`src/rtl/idex_pipe_reg.sv`:
```
// ID/EX pipeline register: valid/ready handshake, stall hold, flush and load-use bubble insertion.
// One cycle of latency; a downstream stall or a pending load-use hazard drops in_ready.
module idex_pipe_reg #(
  parameter int DATA_W      = 32,
  parameter int REG_W       = 5,
  parameter int WB_W        = 2,
  parameter int M_W         = 3,
  parameter int ALUOP_W     = 2,
  parameter int MEMREAD_BIT = 1,
  parameter int CNT_W       = 16
) (
  input  logic                 clk,
  input  logic                 reset,
  input  logic                 in_valid,
  output logic                 in_ready,
  input  logic [WB_W-1:0]      WB,
  input  logic [M_W-1:0]       M,
  input  logic [ALUOP_W+1:0]   EX,
  input  logic [DATA_W-1:0]    NextAdress,
  input  logic [DATA_W-1:0]    OP1,
  input  logic [DATA_W-1:0]    OP2,
  input  logic [DATA_W-1:0]    SignExt,
  input  logic [REG_W-1:0]     RS,
  input  logic [REG_W-1:0]     RT,
  input  logic [REG_W-1:0]     RD,
  input  logic                 flush,
  input  logic                 out_ready,
  output logic                 out_valid,
  output logic [WB_W-1:0]      O_WB,
  output logic [M_W-1:0]       O_M,
  output logic                 O_RegDst,
  output logic [ALUOP_W-1:0]   O_ALUop,
  output logic                 O_ALUsrc,
  output logic [DATA_W-1:0]    O_NextAdress,
  output logic [DATA_W-1:0]    O_OP1,
  output logic [DATA_W-1:0]    O_OP2,
  output logic [DATA_W-1:0]    O_SignExt,
  output logic [REG_W-1:0]     O_RS,
  output logic [REG_W-1:0]     O_RT,
  output logic [REG_W-1:0]     O_RD,
  output logic                 load_use,
  output logic [CNT_W-1:0]     bubble_cnt,
  output logic [CNT_W-1:0]     flush_cnt
);

  localparam logic [CNT_W-1:0] CNT_ONE = {{(CNT_W-1){1'b0}}, 1'b1};
  localparam logic [CNT_W-1:0] CNT_MAX = {CNT_W{1'b1}};

  logic                 r_vld;
  logic [WB_W-1:0]      r_wb;
  logic [M_W-1:0]       r_m;
  logic                 r_regdst;
  logic [ALUOP_W-1:0]   r_aluop;
  logic                 r_alusrc;
  logic [DATA_W-1:0]    r_na;
  logic [DATA_W-1:0]    r_op1;
  logic [DATA_W-1:0]    r_op2;
  logic [DATA_W-1:0]    r_se;
  logic [REG_W-1:0]     r_rs;
  logic [REG_W-1:0]     r_rt;
  logic [REG_W-1:0]     r_rd;
  logic [CNT_W-1:0]     r_bcnt;
  logic [CNT_W-1:0]     r_fcnt;

  logic w_hazard;
  logic w_stall;
  logic w_rs_match;
  logic w_rt_match;

  // $zero is never a real producer, so a held load targeting it cannot cause a hazard.
  assign w_rs_match = (RS == r_rt);
  assign w_rt_match = (RT == r_rt);
  assign w_hazard   = r_vld & r_m[MEMREAD_BIT] & (r_rt != '0) & in_valid & (w_rs_match | w_rt_match);
  assign w_stall    = r_vld & ~out_ready;

  assign load_use   = w_hazard;
  assign in_ready   = flush | (~w_hazard & ~w_stall);

  // Control fields are cleared whenever the stage goes invalid, so EX never sees stale enables.
  always_ff @(posedge clk or posedge reset) begin
    if (reset) begin
      r_vld    <= 1'b0;
      r_wb     <= '0;
      r_m      <= '0;
      r_regdst <= 1'b0;
      r_aluop  <= '0;
      r_alusrc <= 1'b0;
      r_na     <= '0;
      r_op1    <= '0;
      r_op2    <= '0;
      r_se     <= '0;
      r_rs     <= '0;
      r_rt     <= '0;
      r_rd     <= '0;
      r_bcnt   <= '0;
      r_fcnt   <= '0;
    end else if (flush) begin
      r_vld    <= 1'b0;
      r_wb     <= '0;
      r_m      <= '0;
      r_regdst <= 1'b0;
      r_aluop  <= '0;
      r_alusrc <= 1'b0;
      if (r_fcnt != CNT_MAX) r_fcnt <= r_fcnt + CNT_ONE;
    end else if (w_stall) begin
      r_vld <= r_vld;
    end else if (w_hazard) begin
      r_vld    <= 1'b0;
      r_wb     <= '0;
      r_m      <= '0;
      r_regdst <= 1'b0;
      r_aluop  <= '0;
      r_alusrc <= 1'b0;
      if (r_bcnt != CNT_MAX) r_bcnt <= r_bcnt + CNT_ONE;
    end else if (in_valid) begin
      r_vld    <= 1'b1;
      r_wb     <= WB;
      r_m      <= M;
      r_regdst <= EX[0];
      r_aluop  <= EX[ALUOP_W:1];
      r_alusrc <= EX[ALUOP_W+1];
      r_na     <= NextAdress;
      r_op1    <= OP1;
      r_op2    <= OP2;
      r_se     <= SignExt;
      r_rs     <= RS;
      r_rt     <= RT;
      r_rd     <= RD;
    end else begin
      r_vld    <= 1'b0;
      r_wb     <= '0;
      r_m      <= '0;
      r_regdst <= 1'b0;
      r_aluop  <= '0;
      r_alusrc <= 1'b0;
    end
  end

  assign out_valid    = r_vld;
  assign O_WB         = r_wb;
  assign O_M          = r_m;
  assign O_RegDst     = r_regdst;
  assign O_ALUop      = r_aluop;
  assign O_ALUsrc     = r_alusrc;
  assign O_NextAdress = r_na;
  assign O_OP1        = r_op1;
  assign O_OP2        = r_op2;
  assign O_SignExt    = r_se;
  assign O_RS         = r_rs;
  assign O_RT         = r_rt;
  assign O_RD         = r_rd;
  assign bubble_cnt   = r_bcnt;
  assign flush_cnt    = r_fcnt;

endmodule

```
`config.mk`:
```
export PLATFORM = ihp-sg13g2
export DESIGN_NAME = idex_pipe_reg
export DESIGN_NICKNAME = d
export VERILOG_FILES = /design/src/rtl/idex_pipe_reg.sv
export SDC_FILE = /design/constraint.sdc
export NUM_CORES = 1
export LEC_CHECK = 0
export BUFFER_PORTS_ARGS = -buffer_cell sg13g2_buf_2
export CORE_MARGIN = 20
export CORE_UTILIZATION = 35
export DETAILED_ROUTE_END_ITERATION = 12
export GPL_ROUTABILITY_DRIVEN = 0
export PLACE_DENSITY = 0.6
export SETUP_SLACK_MARGIN = 0.4
export SLEW_MARGIN = 20
export SYNTH_ARGS = -nofsm -noshare
export SYNTH_HDL_FRONTEND = slang
export SYNTH_SLANG_ARGS = --single-unit
```
`constraint.sdc`:
```
create_clock -name clk -period 4.8 [get_ports clk]
set_input_delay 0.48 -clock clk [delete_from_list [all_inputs] [get_ports clk]]
set_output_delay 0.48 -clock clk [all_outputs]
set_load 0.005 [all_outputs]
```
`ihp-sg13g2_excerpts/config.mk`:
```
# Some lines of ihp-sg13g2/config.mk
# A value set with ?= is a default, which the design's own settings replace.
export DONT_USE_CELLS += \
sg13g2_lgcp_1 \
sg13g2_sighold \
sg13g2_slgcp_1 \
sg13g2_dfrbp_2
export IO_PLACER_V ?= Metal2
export IO_PLACER_H ?= Metal3
export MIN_ROUTING_LAYER    ?= Metal2
export MAX_ROUTING_LAYER    ?= Metal5
```
`ihp-sg13g2_excerpts/tech.lef`:
```
# Some lines of ihp-sg13g2/lef/sg13g2_tech.lef
LAYER Metal1
  TYPE ROUTING ;
  DIRECTION HORIZONTAL ;
  PITCH 0.42 ;
  WIDTH 0.16 ;
END Metal1
LAYER Metal2
  TYPE ROUTING ;
  DIRECTION VERTICAL ;
  PITCH 0.48 ;
  WIDTH 0.20 ;
END Metal2
LAYER Metal3
  TYPE ROUTING ;
  DIRECTION HORIZONTAL ;
  PITCH 0.42 ;
  WIDTH 0.20 ;
END Metal3
LAYER Metal4
  TYPE ROUTING ;
  DIRECTION VERTICAL ;
  PITCH 0.48 ;
  WIDTH 0.20 ;
END Metal4
LAYER Metal5
  TYPE ROUTING ;
  DIRECTION HORIZONTAL ;
  PITCH 0.42 ;
  WIDTH 0.20 ;
END Metal5
# Some lines of ihp-sg13g2/lef/sg13g2_stdcell.lef
SITE CoreSite
  CLASS CORE ;
  SIZE 0.48 BY 3.78 ;
END CoreSite
```
`ihp-sg13g2_excerpts/setRC.tcl`:
```
# Some lines of ihp-sg13g2/setRC.tcl
# kohm/um and pF/um, for estimates until the routed wires are extracted.
set_layer_rc -layer Metal2 -resistance 2.53519E-03 -capacitance 1.69121E-04
set_layer_rc -layer Metal3 -resistance 1.54329E-03 -capacitance 1.82832E-04
set_layer_rc -layer Metal4 -resistance 6.31424E-04 -capacitance 1.66454E-04
set_layer_rc -layer Metal5 -resistance 6.84051E-04 -capacitance 8.57431E-05
set_wire_rc -signal -resistance 2.07259E-03 -capacitance 1.73072E-04
set_wire_rc -clock -resistance 2.48603E-03 -capacitance 1.44812E-04
```
`ihp-sg13g2_excerpts/cells.lib`:
```
/* An excerpt, not the whole library; the values are those that the flow read. Cells: for some kinds
   of gate, the type with the most total area after synthesis (run 1). Some cells of the worst setup
   path after layout (run 1) are included. Some of that path's arcs have their delay table, with
   only the index points near the path's slews and loads. Where several tables fit an arc's edges,
   the slowest sets its delay; tables that set no delay on this path are left out. Further tables
   are examples, with their first few index points only. Everything else is left out. */
/* ihp-sg13g2/lib/sg13g2_stdcell_typ_1p20V_25C.lib */
library (sg13g2_stdcell_typ_1p20V_25C) {
  delay_model : table_lookup;
  capacitive_load_unit (1,pf);
  leakage_power_unit : "1pW";
  time_unit : "1ns";
  voltage_unit : "1V";
  nom_temperature : 25;
  nom_voltage : 1.2;
  operating_conditions (sg13g2_stdcell_typ_1p20V_25C) {
    process : 1;
    temperature : 25;
    voltage : 1.2;
  }
  lu_table_template (TIMING_DELAY_7x7ds1) {
    variable_1 : input_net_transition;
    variable_2 : total_output_net_capacitance;
  }
  power_lut_template (passive_POWER_7x1ds1) {
    variable_1 : input_transition_time;
  }
  cell (sg13g2_a22oi_1) {
    area : 10.8486;
    pin (Y) {
      direction : "output";
      function : "!((A1*A2)+(B1*B2))";
      max_capacitance : 0.3;
      timing () {
        related_pin : "A1";
        timing_sense : negative_unate;
        timing_type : combinational;
        when : "(A2 * B1)";
        cell_fall (TIMING_DELAY_7x7ds1) {
          index_1 ("0.0966, 0.174");
          index_2 ("0.0234, 0.039, 0.0648");
          values ( \
            "0.181709, 0.246306, 0.351995", \
            "0.219119, 0.286968, 0.394017" \
          );
        }
      }
    }
    pin (A1) {
      direction : "input";
      capacitance : 0.00310361;
    }
    pin (A2) {
      direction : "input";
      capacitance : 0.00309569;
    }
    pin (B1) {
      direction : "input";
      capacitance : 0.00303787;
    }
    pin (B2) {
      direction : "input";
      capacitance : 0.00301539;
    }
  }
  cell (sg13g2_buf_16) {
    area : 45.36;
    cell_leakage_power : 1385.39;
    pin (X) {
      direction : "output";
      function : "A";
      max_capacitance : 4.8;
    }
    pin (A) {
      direction : "input";
      capacitance : 0.0170499;
    }
  }
  cell (sg13g2_dfrbpq_1) {
    area : 48.9888;
    cell_leakage_power : 510.516;
    pin (Q) {
      direction : "output";
      function : "IQ";
      max_capacitance : 0.3;
    }
    pin (CLK) {
      direction : "input";
      capacitance : 0.00276968;
      internal_power () {
        rise_power (passive_POWER_7x1ds1) {
          index_1 ("0.0186, 0.0966, 0.174");
          values ( \
            "0.0110468, 0.0106605, 0.0106869" \
          );
        }
      }
    }
    pin (D) {
      direction : "input";
      capacitance : 0.00141962;
    }
    pin (RESET_B) {
      direction : "input";
      capacitance : 0.00508666;
    }
    ff (IQ,IQN) {
      clear : "RESET_B'";
      clocked_on : "CLK";
      next_state : "D";
    }
  }
  cell (sg13g2_mux2_1) {
    area : 18.144;
    cell_leakage_power : 246.339;
    pin (X) {
      direction : "output";
      function : "(!S*A0)+(S*A1)";
      max_capacitance : 0.3;
    }
    pin (A0) {
      direction : "input";
      capacitance : 0.00278055;
    }
    pin (A1) {
      direction : "input";
      capacitance : 0.00288461;
    }
    pin (S) {
      direction : "input";
      capacitance : 0.00505031;
    }
  }
  cell (sg13g2_nand2_1) {
    area : 7.2576;
    cell_leakage_power : 81.2456;
    pin (Y) {
      direction : "output";
      function : "!(A*B)";
      max_capacitance : 0.3;
    }
    pin (A) {
      direction : "input";
      capacitance : 0.00288593;
    }
    pin (B) {
      direction : "input";
      capacitance : 0.00297812;
    }
  }
  cell (sg13g2_nor3_1) {
    area : 9.072;
    pin (Y) {
      direction : "output";
      function : "!(A+B+C)";
      max_capacitance : 0.3;
      timing () {
        related_pin : "A";
        timing_sense : negative_unate;
        timing_type : combinational;
        cell_rise (TIMING_DELAY_7x7ds1) {
          index_1 ("0.0186, 0.0966, 0.174");
          index_2 ("0.001, 0.0234");
          values ( \
            "0.0767666, 0.275602", \
            "0.10234, 0.302984", \
            "0.117871, 0.324683" \
          );
        }
      }
    }
    pin (A) {
      direction : "input";
      capacitance : 0.00301098;
    }
    pin (B) {
      direction : "input";
      capacitance : 0.00302226;
    }
    pin (C) {
      direction : "input";
      capacitance : 0.00289876;
    }
  }
  cell (sg13g2_o21ai_1) {
    area : 9.072;
    pin (Y) {
      direction : "output";
      function : "!((A1+A2)*B1)";
      max_capacitance : 0.3;
      timing () {
        related_pin : "A1";
        timing_sense : negative_unate;
        timing_type : combinational;
        cell_rise (TIMING_DELAY_7x7ds1) {
          index_1 ("0.0186, 0.0966, 0.174, 0.3294");
          index_2 ("0.001, 0.0234, 0.039");
          values ( \
            "0.0668415, 0.223627, 0.330984", \
            "0.0953483, 0.256032, 0.363672", \
            "0.113884, 0.283765, 0.391799", \
            "0.14018, 0.334521, 0.447091" \
          );
        }
      }
    }
    pin (A1) {
      direction : "input";
      capacitance : 0.00337155;
    }
    pin (A2) {
      direction : "input";
      capacitance : 0.0033406;
    }
    pin (B1) {
      direction : "input";
      capacitance : 0.00320963;
    }
  }
  cell (sg13g2_xor2_1) {
    area : 14.5152;
    cell_leakage_power : 184.817;
    pin (X) {
      direction : "output";
      function : "(A^B)";
      max_capacitance : 0.3;
      timing () {
        related_pin : "A";
        timing_sense : positive_unate;
        timing_type : combinational;
        when : "!B";
        cell_fall (TIMING_DELAY_7x7ds1) {
          index_1 ("0.0966, 0.174");
          index_2 ("0.001, 0.0234, 0.039");
          values ( \
            "0.116582, 0.179129, 0.214719", \
            "0.136023, 0.200303, 0.236138" \
          );
        }
      }
    }
    pin (A) {
      direction : "input";
      capacitance : 0.00574527;
    }
    pin (B) {
      direction : "input";
      capacitance : 0.00513561;
    }
  }
}
```
After elaboration in Yosys (flattened, before gate mapping)
Index checks and enable logic that the tools add are counted.
W data, S select, Z words.
- muxes and demuxes: 24
- equality and inequality tests: 5
- $add $sub $neg: 2
- bitwise operators: 12
- reduce and logical (&&, ||, !) cells: 4
- operator list (kind ; count):
    $add A16 B1 Y16 const B ; 2
    $ne A16 B16 Y1 const B ; 2
    $mux W2 ; 8
    $mux W1 ; 12
    $mux W3 ; 4
    $eq A5 B5 Y1 ; 2
    $reduce_and A4 Y1 ; 2
    $and A1 B1 Y1 ; 6
    $reduce_bool A5 Y1 ; 1
    $not A1 Y1 ; 4
    $ne A2 B2 Y1 const B ; 1
    $or A1 B1 Y1 ; 2
    $reduce_and A2 Y1 ; 1
- word-level logic and storage cells: 62
- output and inout bits: 187
- flip-flop bits (word level): 185
- input port bits: 157

Logic depth before layout (Yosys ltp)
Gate-level depths: netlist (run 1).
- word-level depth: 7
- gate-level depth with buffers: 9

Worst setup path before layout (run 1)
Ideal clock, no wire load.
- kind: input to output
- from: input RS[0]
- to: output in_ready
- arrival: 1162 ps
- path slack: 3158 ps
- stages on the path: 7
- buffers on the path: 2
- cells stage by stage: xor2_1 -> nor3_1 -> a22oi_1 -> buf_4 -> buf_1 -> o21ai_1 -> nand2_1
- longest elaborated chain between the ends: 6
- ends and longest elaborated chain (item ; line ; text):
    start: declaration ; 23 ; input logic [REG_W-1:0] RS,
    $eq A5 B5 Y1 ; 71 ; assign w_rs_match = (RS == r_rt);
    $or A1 B1 Y1 ; 73 ; assign w_hazard = r_vld & r_m[MEMREAD_BIT] & (r_rt != '0) & in_valid & (w_rs_match | w_rt_match);
    $and A1 B1 Y1 ; 73 ;
    $not A1 Y1 (no line) ; n/a ;
    $and A1 B1 Y1 ; 77 ; assign in_ready = flush | (~w_hazard & ~w_stall);
    $or A1 B1 Y1 ; 77 ;
    end: declaration ; 15 ; output logic in_ready,
Every way passes these cells.

Worst setup path in the final report (run 1)
- from: register r_rt[0] (netlist: O_RT[0])
- to: register r_op2[23] (netlist: O_OP2[23])
- longest elaborated chain between the ends: 6
- elaborated cells on any way between the ends: 9
- ends and longest elaborated chain (item ; line ; text):
    start: declaration ; 60 ; logic [REG_W-1:0] r_rt;
    start signal: assignment ; 93 ; r_rt <= '0;
    start signal: assignment ; 127 ; r_rt <= RT;
    $reduce_bool A5 Y1 ; 73 ;
    $and A1 B1 Y1 (2 in a row) ; 73 ;
    $and A1 B1 Y1 * ; 73 ;
    $not A1 Y1 (no line) * ; n/a ;
    $reduce_and A4 Y1 (no line) * ; n/a ;
    end signal: assignment ; 90 ; r_op2 <= '0;
    end signal: assignment ; 124 ; r_op2 <= OP2;
    end: declaration ; 57 ; logic [DATA_W-1:0] r_op2;
Every way passes the cells marked *; elsewhere a longest branch is shown, timed or not.
A chain may end at the register's enable or synchronous reset.

The excerpt's cells in the synthesized netlist (run 1)
- cells by type (cell type ; count ; area (µm²)):
    dfrbpq_1 ; 185 ; 9062.9
    mux2_1 ; 145 ; 2630.9
    buf_16 ; 9 ; 408.2
    xor2_1 ; 26 ; 377.4
    nand2_1 ; 21 ; 152.4
    nor3_1 ; 15 ; 136.1
    o21ai_1 ; 14 ; 127.0
    a22oi_1 ; 1 ; 10.8
    other types (20) ; 112 ; 1155.8
    all cells ; 528 ; 14061.6

Cell delays on the worst setup path of the routed design (run 1)
Extracted parasitics: loads include the wires, and delays are computed at the effective capacitance, not at the whole load.
- kind: register to register
- launch clock arrival: 0.3668 ns
- arc by arc (cell type ; arc ; edges ; input wire delay (ns) ; slew at the input (ns) ; fanout ; load (pF) ; arc delay (ns)):
    dfrbpq_1 ; CLK->Q ; rise->fall ; 0.0000 ; 0.0294 ; 5 ; 0.0303 ; 0.2295
    xor2_1 ; A->X ; fall->fall ; 0.0003 ; 0.0984 ; 1 ; 0.0038 ; 0.1249
    nor3_1 ; A->Y ; fall->rise ; 0.0000 ; 0.0543 ; 1 ; 0.0056 ; 0.1291
    a22oi_1 ; A1->Y ; rise->fall ; 0.0001 ; 0.1094 ; 5 ; 0.0251 ; 0.1948
    o21ai_1 ; A1->Y ; fall->rise ; 0.0005 ; 0.1682 ; 6 ; 0.0330 ; 0.3479
    buf_1 ; A->X ; rise->rise ; 0.0002 ; 0.3494 ; 6 ; 0.0564 ; 0.2966
    buf_1 ; A->X ; rise->rise ; 0.0011 ; 0.2346 ; 7 ; 0.0381 ; 0.2241
    buf_1 ; A->X ; rise->rise ; 0.0002 ; 0.1610 ; 8 ; 0.0519 ; 0.2461
    mux2_1 ; S->X ; rise->fall ; 0.0009 ; 0.2160 ; 1 ; 0.0018 ; 0.2040
- arrival: 2.3672 ns
- data required time: 5.0468 ns
- path slack: 2.6796 ns

==> results_dict.tcl, run 1 <==
set metrics [dict create \
    clockRootBuffer "buf_8" \
    synth_seq_cells 185 \
    core-area_um2 39340 \
    syn_nets 685 \
    rsz0062_at_grt "false" \
    insertion_delay_ns 0.37 \
    post_cts_resized 0 \
    hp-start "bubble_cnt[12]" \
    grt_pass1_vias 6162 \
    fmax_mhz 471.6 \
    yosys.cell_types.count 28 \
    syn_area_um2 14060 \
    cp-start-kind "flop" \
    crit_required_ns 5.05 \
    leakage_nw 1449 \
    maxCapViolations 0 \
    ant_nets 0 \
    pwr_density_cell_nw_per_um2 241.2 \
    critical_path.max_fanout 8 \
    dieArea_um2 57810 \
    path_class "reg2reg" \
    hold_violations 0 \
    grt.overflow.total 0 \
    pin_count 344 \
    min_to "bubble_cnt[12]" \
    cts_tree "built" \
    tap_cells 0 \
    ys_warn_count 1 \
    worst_pin_slew_ns 0.4153 \
    synth-seq-area-share_pct 64.45 \
    synthDominantCellAreaShare_pct 64.45 \
    fin_area_um2 18450 \
    period_minus_slack_ns 2.120 \
    htree_levels 5 \
    min_path_cells 1 \
    synth.most_common_cell "dfrbpq_1" \
    grt_pass1_wl_um 47200 \
    holdCritPathClass "reg2reg" \
    wl_um 32570 \
    drc 0 \
    via_count 5380 \
    viasPerCell 5.616 \
    drt_pre_antenna_iters 4 \
    drv_fanout 1 \
    wl_per_cell_um 33.99 \
    grt_max_degree 17 \
    cts_buffers 49 \
    timing.rr.start "O_RT[0]" \
    rrSetupSlack_ns 2.68 \
    synth_largest_area_cell "dfrbpq_1" \
    setup_tns_ns 0 \
    numPortBuffers 343 \
    ys.flop_type "dfrbpq_1" \
    drive_gt1_share_pct 41.13 \
    antenna_cells 0 \
    die_y_um 240.4 \
    place_area_um2 16910 \
    design.final.nets 1110 \
    setup_viol 0 \
    clockBufferDepth 3 \
    synth_commonest_cells "dfrbpq_1 (185), mux2_1 (145), xor2_1 (26)" \
    grt_antenna_before_repair 0 \
    final.period_utilization_pct 44.18 \
    grtUsageTotal_pct 7.253 \
    cts.sinks 185 \
    r2r_cells 8 \
    fill_cells 2229 \
    dp_hpwl_um 26260 \
    rows 52 \
    clk_pin_slew_ns 0.03 \
    syn2layout_area_growth_pct 31.21 \
    arrival_ns 2.37 \
    drt_iter0_drc 176 \
    start_util_pct 35.74 \
    slew-limit-headroom_pct 83.44 \
    cts_setup_buffers 0 \
    cts_hold_buf 0 \
    status "finished with violations" \
    syn_inst 528 \
    r2r_end "O_OP2[23]" \
    violations "fanout limit" \
    slew_viol_final 0 \
    synthTopCellsByArea "dfrbpq_1 (64%), mux2_1 (19%), buf_16 (2.9%), xor2_1 (2.7%), buf_8 (1.3%)" \
    end_kind "flop" \
    peakVddDrop_uv 4688 \
    skew_ns 0.005747 \
    chipWidth_um 240.4 \
    syn_area_per_cell_um2 26.63 \
]
[layout make-up]
cell class                 instances  area (um2)  area share [%]
clock buffer                      49        1504           8.152
clock inverter                     7       38.10          0.2065
inverter                          23       125.2          0.6785
multi-input combinational        294        4195           22.74
sequential                       185        9063           49.12
timing repair buffer             400        3525           19.11
[placed cells by master (no fill, tap or decap), drive strengths merged]
master,synthesis,layout
xor2,26,26
nand2,21,21
nand3,11,11
inv,23,30
and4,2,2
or3,1,1
nor4,11,11
and2,4,4
nand4,6,6
xnor2,10,10
a21oi,4,4
a22oi,1,1
nor3,16,16
mux2,145,145
or2,4,4
a21o,2,2
buf,26,449
nor2,13,13
or4,1,1
o21ai,14,14
nand2b,2,2
dfrbpq,185,185
[metrics by stage]
step	setup WS (ns)	util, %	hold WS (ns)	cells	power (mW)
after floorplan	0.9719	-	0.2697	528	2.720
after global placement	2.369	42.98	0.2803	902	2.988
after detailed placement	2.311	42.98	0.2812	902	2.987
after CTS	2.594	46.90	0.2693	958	4.482
after global routing	2.423	46.90	0.2682	958	4.608
final	2.680	46.90	0.2827	958	4.450
[where the power goes]
part,switching [mW],internal (mW)
Sequential,0.0924,2.37
Clock,0.491,0.993
Combinational,0.208,0.296
Total,0.791,3.66
[kinds of logic after synthesis]
kind of cell	synth area share (%)
flip-flops	64.45
multiplexers	18.71
AND/OR/NAND/NOR	5.987
buffers and inverters	5.716
XOR/XNOR	3.716
AO/OA/AOI/OAI	1.419
[how the worst max path moves through the flow]
stage,slack (ns),from,endpoint,cells past startpoint
4_1_cts,2.59,O_RT[4],O_OP2[23],8
3_5_place_dp,2.31,RS[0],O_OP2[23],9
2_1_floorplan,0.97,reset,O_ALUop[0],1
6_report,2.68,O_RT[0],O_OP2[23],8
3_3_place_gp,2.37,RS[0],O_OP2[24],9
5_1_grt,2.42,O_RT[0],O_OP2[18],8
[critical path, cell delays in order, from the launching register on]
cell	delay [ns]
dfrbpq_1	0.23
xor2_1	0.12
nor3_1	0.13
a22oi_1	0.19
o21ai_1	0.35
buf_1	0.30
buf_1	0.22
buf_1	0.25
mux2_1	0.20
[registers in the layout, indices dropped and copies added, names as in the netlist, 5 cells and up]
name,flops
O_RT,5
O_RS,5
O_OP2,32
flush_cnt,16
bubble_cnt,16
O_RD,5
O_SignExt,32
O_OP1,32
O_NextAdress,32
[layer usage]
metal   GRT usage (%)  wire length (um)
Metal5              0                 0
Metal4              0               111
Metal3          14.33             17990
Metal2          14.62             14460
(Power assumes the default switching activity.)
==> inputs of run 2 (changes only) <==
PLACE_DENSITY = 0.63   (was 0.6)
clock period = 1.7 ns   (was 4.8 ns; I/O delays follow)
==> run 2 against run 1 <==
Net effect:
- the run still ends with fanout limit unresolved
- count of clock-buffer cells in the layout stayed put
- critical path depth up 4
- sequential power grew to 2.8 times the previous value
- first-iteration DRC count increased by 34%
- critical path type unchanged
- critical endpoint is now O_NextAdress[6]
- largest cell class unchanged
- highest routed layer is now Metal5
==> results_dict.tcl, run 2 (synthesis results as in run 1) <==
set metrics [dict create \
    drv_fanout 1 \
    dieArea_um2 57810 \
    path_class "reg2reg" \
    cts.sinks 185 \
    cpPeakStageDelay_ns 0.20 \
    viasPerCell 5.430 \
    critical_path.max_fanout 8 \
    tap_cells 0 \
    pwr_density_cell_nw_per_um2 557.0 \
    drt_pre_antenna_iters 4 \
    status "finished with violations" \
    dpl_worst_slack_ns 0.01497 \
    pwr-share-clk_pct 31.7 \
    grt.overflow.total 0 \
    combPwrFrac_pct 15.6 \
    pin_count 344 \
    worst_pin_slew_ns 0.2451 \
    antenna_cells 0 \
    setup_tns_ns 0 \
    dp_hpwl_um 26560 \
    peakVddDrop_uv 7093 \
    chipWidth_um 240.4 \
    route.metal4.wl_um 88 \
    fmax_mhz 657.9 \
    switching_share_pct 18.28 \
    slew_viol_final 0 \
    cts_tree "built" \
    final.period_utilization_pct 89.41 \
    holdCritPathClass "in2reg" \
    end_kind "flop" \
    period_minus_slack_ns 1.520 \
    cpMostUsedCell "buf_16" \
    power_frac_seq_pct 52.7 \
    insertion_delay_ns 0.38 \
    clockBufferDepth 3 \
    clk_pin_slew_ns 0.03 \
    grt_pass1_vias 6994 \
    wl_metal2_um 20680 \
    syn2layout_area_growth_pct 69.02 \
    rsz0062_at_grt "true" \
    drive_gt1_share_pct 41.97 \
    rows 52 \
    die_y_um 240.4 \
    violations "fanout limit" \
    wl_per_cell_um 34.05 \
    arrival_ns 1.78 \
    setup_viol 0 \
    final_cell_mix "buf_2 (349), dfrbpq_1 (180), dlygate4sd3_1 (149)" \
    via_count 6391 \
    start_util_pct 35.74 \
    htree_levels 5 \
    rrSetupSlack_ns 0.18 \
    drc 0 \
    drt_iter0_drc 235 \
    cts_buffers 49 \
    wl_metal3_um 19270 \
    core-area_um2 39340 \
    leakage_nw 1270 \
    slew-limit-headroom_pct 90.22 \
    grt_pass1_wl_um 56180 \
    skew_ns 0.01995 \
    path_cells "xor2_1, nor3_1, a22oi_1, buf_2, o21ai_1, buf_4, buf_16, buf_8, buf_16, buf_16, buf_16, mux2_1" \
    final_common_cell "buf_2" \
    internal_power_mw 10.82 \
    ant_nets 0 \
    power.switching_mw 2.420 \
    hold_violations 0 \
    wl_um 40080 \
    cp-start-kind "flop" \
    grt_max_degree 17 \
    grtUsageTotal_pct 8.594 \
    worst_slack_ns 0.1800 \
    crit_slowest_cell "dfrbpq_2" \
    crit_required_ns 1.96 \
    grt_antenna_before_repair 0 \
    maxCapViolations 0 \
    clockRootBuffer "buf_8" \
    p_total_mw 13.24 \
    design.final.nets 1329 \
    numPortBuffers 343 \
]
==> run 2: layout make-up <==
| class | count | area (um2) |
|---|---|---|
| Fill cell | 1726 | 15580 |
| Sequential cell | 185 | 9072 |
| Timing Repair Buffer | 619 | 8658 |
| Multi-Input combinational cell | 294 | 4364 |
| Clock buffer | 49 | 1504 |
| Inverter | 23 | 130.6 |
| Clock inverter | 7 | 38.10 |
==> run 2: timing repair <==
action,in CTS,in global routing
gates resized for setup,98,79
endpoints found under the hold margin,149,0
hold buffers,149,0
setup buffers,27,28
endpoints found under the setup margin,173,172
pin swaps,7,25
gates cloned,0,0
==> run 2: path summary, 6_finish.rpt <==
check,from,endpoint,cells after the start
worst max-delay path,O_RT[0],O_NextAdress[6],12
worst min-delay path,RT[1],O_RT[1],2
worst max register to register,O_RT[0],O_NextAdress[6],12
worst min register to register,bubble_cnt[12],bubble_cnt[12],1
max in group asynchronous,reset,O_SignExt[13],5
min in group asynchronous,reset,O_NextAdress[20],3
==> run 2: power groups by stage <==
stage                     clock network, mW  registers [mW]  logic, mW
after floorplan                           0            6.97      0.652
after global placement                    0            7.01       1.45
after detailed placement                  0            7.00       1.46
after CTS                              4.22            6.96       1.85
after global routing                   4.44            7.03       2.19
final                                  4.19            6.98       2.07
==> run 2: layer usage <==
layer	share of wire (%)	global-route usage, %
Metal5	0.10	0
Metal3	48	14.84
Metal4	0.22	0
Metal2	52	20.06
==> run 2: stage by stage <==
| stage | utilization (%) | cells | hold WS (ns) | cell area (um2) |
|---|---|---|---|---|
| floorplan | - | 528 | 0.2697 | 14070 |
| global placement | 43.68 | 917 | 0.2732 | 17180 |
| detailed placement | 43.68 | 917 | 0.2802 | 17180 |
| CTS | 56.89 | 1149 | 0.003342 | 22380 |
| global route | 60.41 | 1177 | 0.01623 | 23770 |
| finish | 60.41 | 1177 | 0.01831 | 23770 |
==> run 2: worst max-delay path, delay by kind of cell (launching register included) <==
kind | cells | cell delay, ns
simple gates | 1 | 0.11
compound gates | 2 | 0.21
xor+xnor | 1 | 0.10
buf+inv | 7 | 0.63
flops | 1 | 0.20
mux | 1 | 0.16
==> inputs of run 3 (changes only) <==
ABC_AREA = 1   (was unset)
==> run 3 against run 2 <==
Net effect:
- the run still ends with fanout limit unresolved
- setup slack worse by 0.054 ns
- wire length is 1.8% lower
- clock power is essentially flat
- synthesized cell count is 11% higher
- clock skew shrank 0.014 ns
- largest cell class unchanged
- highest routed layer unchanged
==> results_dict.tcl, run 3 <==
set metrics [dict create \
    crit_required_ns 1.95 \
    syn_inst 585 \
    wl_per_cell_um 30.32 \
    insertion_delay_ns 0.37 \
    cts_tree "built" \
    antenna_cells 0 \
    design.final.nets 1449 \
    maxCapViolations 0 \
    numPortBuffers 343 \
    synthTopCellsByArea "dfrbpq_1 (65%), mux2_1 (18%), nand2_1 (3.0%), nand3_1 (2.1%), nand2_2 (1.9%)" \
    fmax_mhz 635.4 \
    via_count 6910 \
    tap_cells 0 \
    fill_cells 1813 \
    status "finished with violations" \
    drive_gt1_share_pct 41.76 \
    syn_area_per_cell_um2 23.90 \
    ys.flop_type "dfrbpq_1" \
    cp-start-kind "flop" \
    yosys.cell_types.count 28 \
    violations "fanout limit" \
    clockBufferDepth 3 \
    period_minus_slack_ns 1.574 \
    grtUsageTotal_pct 8.712 \
    final.period_utilization_pct 92.57 \
    synth.most_common_cell "dfrbpq_1" \
    synth_seq_cells 185 \
    path_class "reg2reg" \
    syn_nets 742 \
    syn_area_um2 13980 \
    wl_um 39350 \
    leakage_nw 1227 \
    drv_fanout 1 \
    slew-limit-headroom_pct 89.79 \
    setup_tns_ns 0 \
    rows 52 \
    clockRootBuffer "buf_8" \
    rsz0062_at_grt "true" \
    pwr_density_cell_nw_per_um2 537.3 \
    synth_commonest_cells "dfrbpq_1 (185), mux2_1 (138), nand2_1 (57)" \
    start_util_pct 35.63 \
    drt_iter0_drc 240 \
    synth_largest_area_cell "dfrbpq_1" \
    arrival_ns 1.82 \
    skew_ns 0.005981 \
    grt_antenna_before_repair 0 \
    peakVddDrop_uv 6511 \
    hold_violations 0 \
    worst_pin_slew_ns 0.2561 \
    core-area_um2 39250 \
    htree_levels 5 \
    synthDominantCellAreaShare_pct 64.81 \
    utilization_pct 61.10 \
    final_cell_mix "buf_2 (358), dfrbpq_1 (174), dlygate4sd3_1 (150)" \
    drt_pre_antenna_iters 4 \
    cts_buffers 49 \
    end_kind "flop" \
    pin_count 344 \
    setup_viol 0 \
    synth-seq-area-share_pct 64.81 \
    slew_viol_final 0 \
    route.metal4.wl_um 903 \
    dieArea_um2 57540 \
    die_y_um 239.9 \
    wl_metal2_um 22480 \
    wl_metal3_um 15950 \
    critical_path.max_fanout 2 \
    viasPerCell 5.324 \
    clk_pin_slew_ns 0.03 \
    p_total_mw 12.88 \
    grt.overflow.total 0 \
    grt_pass1_wl_um 56880 \
    grt_max_degree 17 \
    grt_pass1_vias 7377 \
    cts.sinks 185 \
    syn2layout_area_growth_pct 71.49 \
    holdWs_ns 0.03753 \
    chipWidth_um 239.9 \
    final_common_cell "buf_2" \
    dp_hpwl_um 26980 \
    holdCritPathClass "in2reg" \
    ys_warn_count 1 \
    ant_nets 0 \
    drc 0 \
]
==> run 3: changes by cell type after synthesis, sizes merged, moves of 5 or more <==
cell | before | now
inv | 23 | 32
mux2 | 145 | 138
nand2 | 21 | 82
nand3 | 11 | 32
nor2 | 13 | 8
nor2b | 0 | 9
nor3 | 16 | 5
nor4 | 11 | 2
xnor2 | 10 | 17
xor2 | 26 | 11
==> run 3: report_power, final <==
part	internal, mW	switching, mW
sequential	6.62	0.234
combinational	1.20	0.643
clock	2.81	1.38
==> run 3: layout make-up <==
type	count	area [um2]	area share, %
flip-flops and latches	185	9083	37.88
repair buffers	683	8517	35.51
multi-input cells	341	4647	19.38
clock buffers	50	1511	6.303
inverters	32	185.1	0.7717
clock inverters	7	38.10	0.1589
==> run 3: through the flow <==
step / instance area [um2] / setup WS, ns / cells
global route: 23980 / -0.03234 / 1298
floorplan: 14180 / 0.1092 / 585
CTS: 23610 / 0.1474 / 1283
global placement: 17690 / 0.04431 / 990
detailed placement: 17690 / 0.01228 / 990
finish: 23980 / 0.1262 / 1298
==> run 3: logic make-up (layout without fill, tap and decap cells) <==
group / Yosys count / in the layout / share of synthesized area [%]
flops: 185 / 185 / 64.81
mux: 138 / 138 / 17.91
simple gates: 150 / 150 / 9.628
xor+xnor: 28 / 28 / 2.906
compound gates: 25 / 25 / 1.725
buf+inv: 59 / 772 / 3.023
==> run 3: worst paths after layout <==
path,slack (ns),startpoint,endpoint,depth (start not counted)
worst max-delay path,0.13,flush_cnt[0],flush_cnt[7],18
worst min-delay path,0.04,RS[1],O_RS[1],2
worst max register to register,0.13,flush_cnt[0],flush_cnt[7],18
worst min register to register,0.29,O_RS[4],O_RS[4],2
max in group asynchronous,1.06,reset,O_OP1[24],5
min in group asynchronous,0.20,reset,O_WB[1],3
==> run 3: layer usage <==
| layer | track usage (%) | vias up | share of wire [%] |
|---|---|---|---|
| Metal5 | 0 | - | 0.033 |
| Metal4 | 0.1734 | 2 | 2.3 |
| Metal3 | 12.76 | 146 | 41 |
| Metal2 | 23.06 | 3206 | 57 |
| Metal1 | - | 3556 | - |
==> run 3: worst max-delay path, stage by stage, from the launching register on <==
cell      delay (ns)
dfrbpq_2        0.19
nand2_2         0.06
nor2b_2         0.07
nand2_2         0.06
nor2b_2         0.08
nand2_2         0.08
nor2b_2         0.07
buf_1           0.09
buf_1           0.07
buf_1           0.06
buf_1           0.06
buf_1           0.08
buf_2           0.08
buf_1           0.06
buf_1           0.07
buf_2           0.08
xor2_1          0.10
nand3_1         0.08
nand2_1         0.04
==> run 3: timing repair <==
| action | CTS | global route |
|---|---|---|
| pin swaps | 17 | 27 |
| resized for setup | 123 | 35 |
| endpoints found under the hold margin | 150 | 0 |
| hold buffers | 150 | 0 |
| setup buffers | 86 | 15 |
| endpoints found under the setup margin | 185 | 185 |
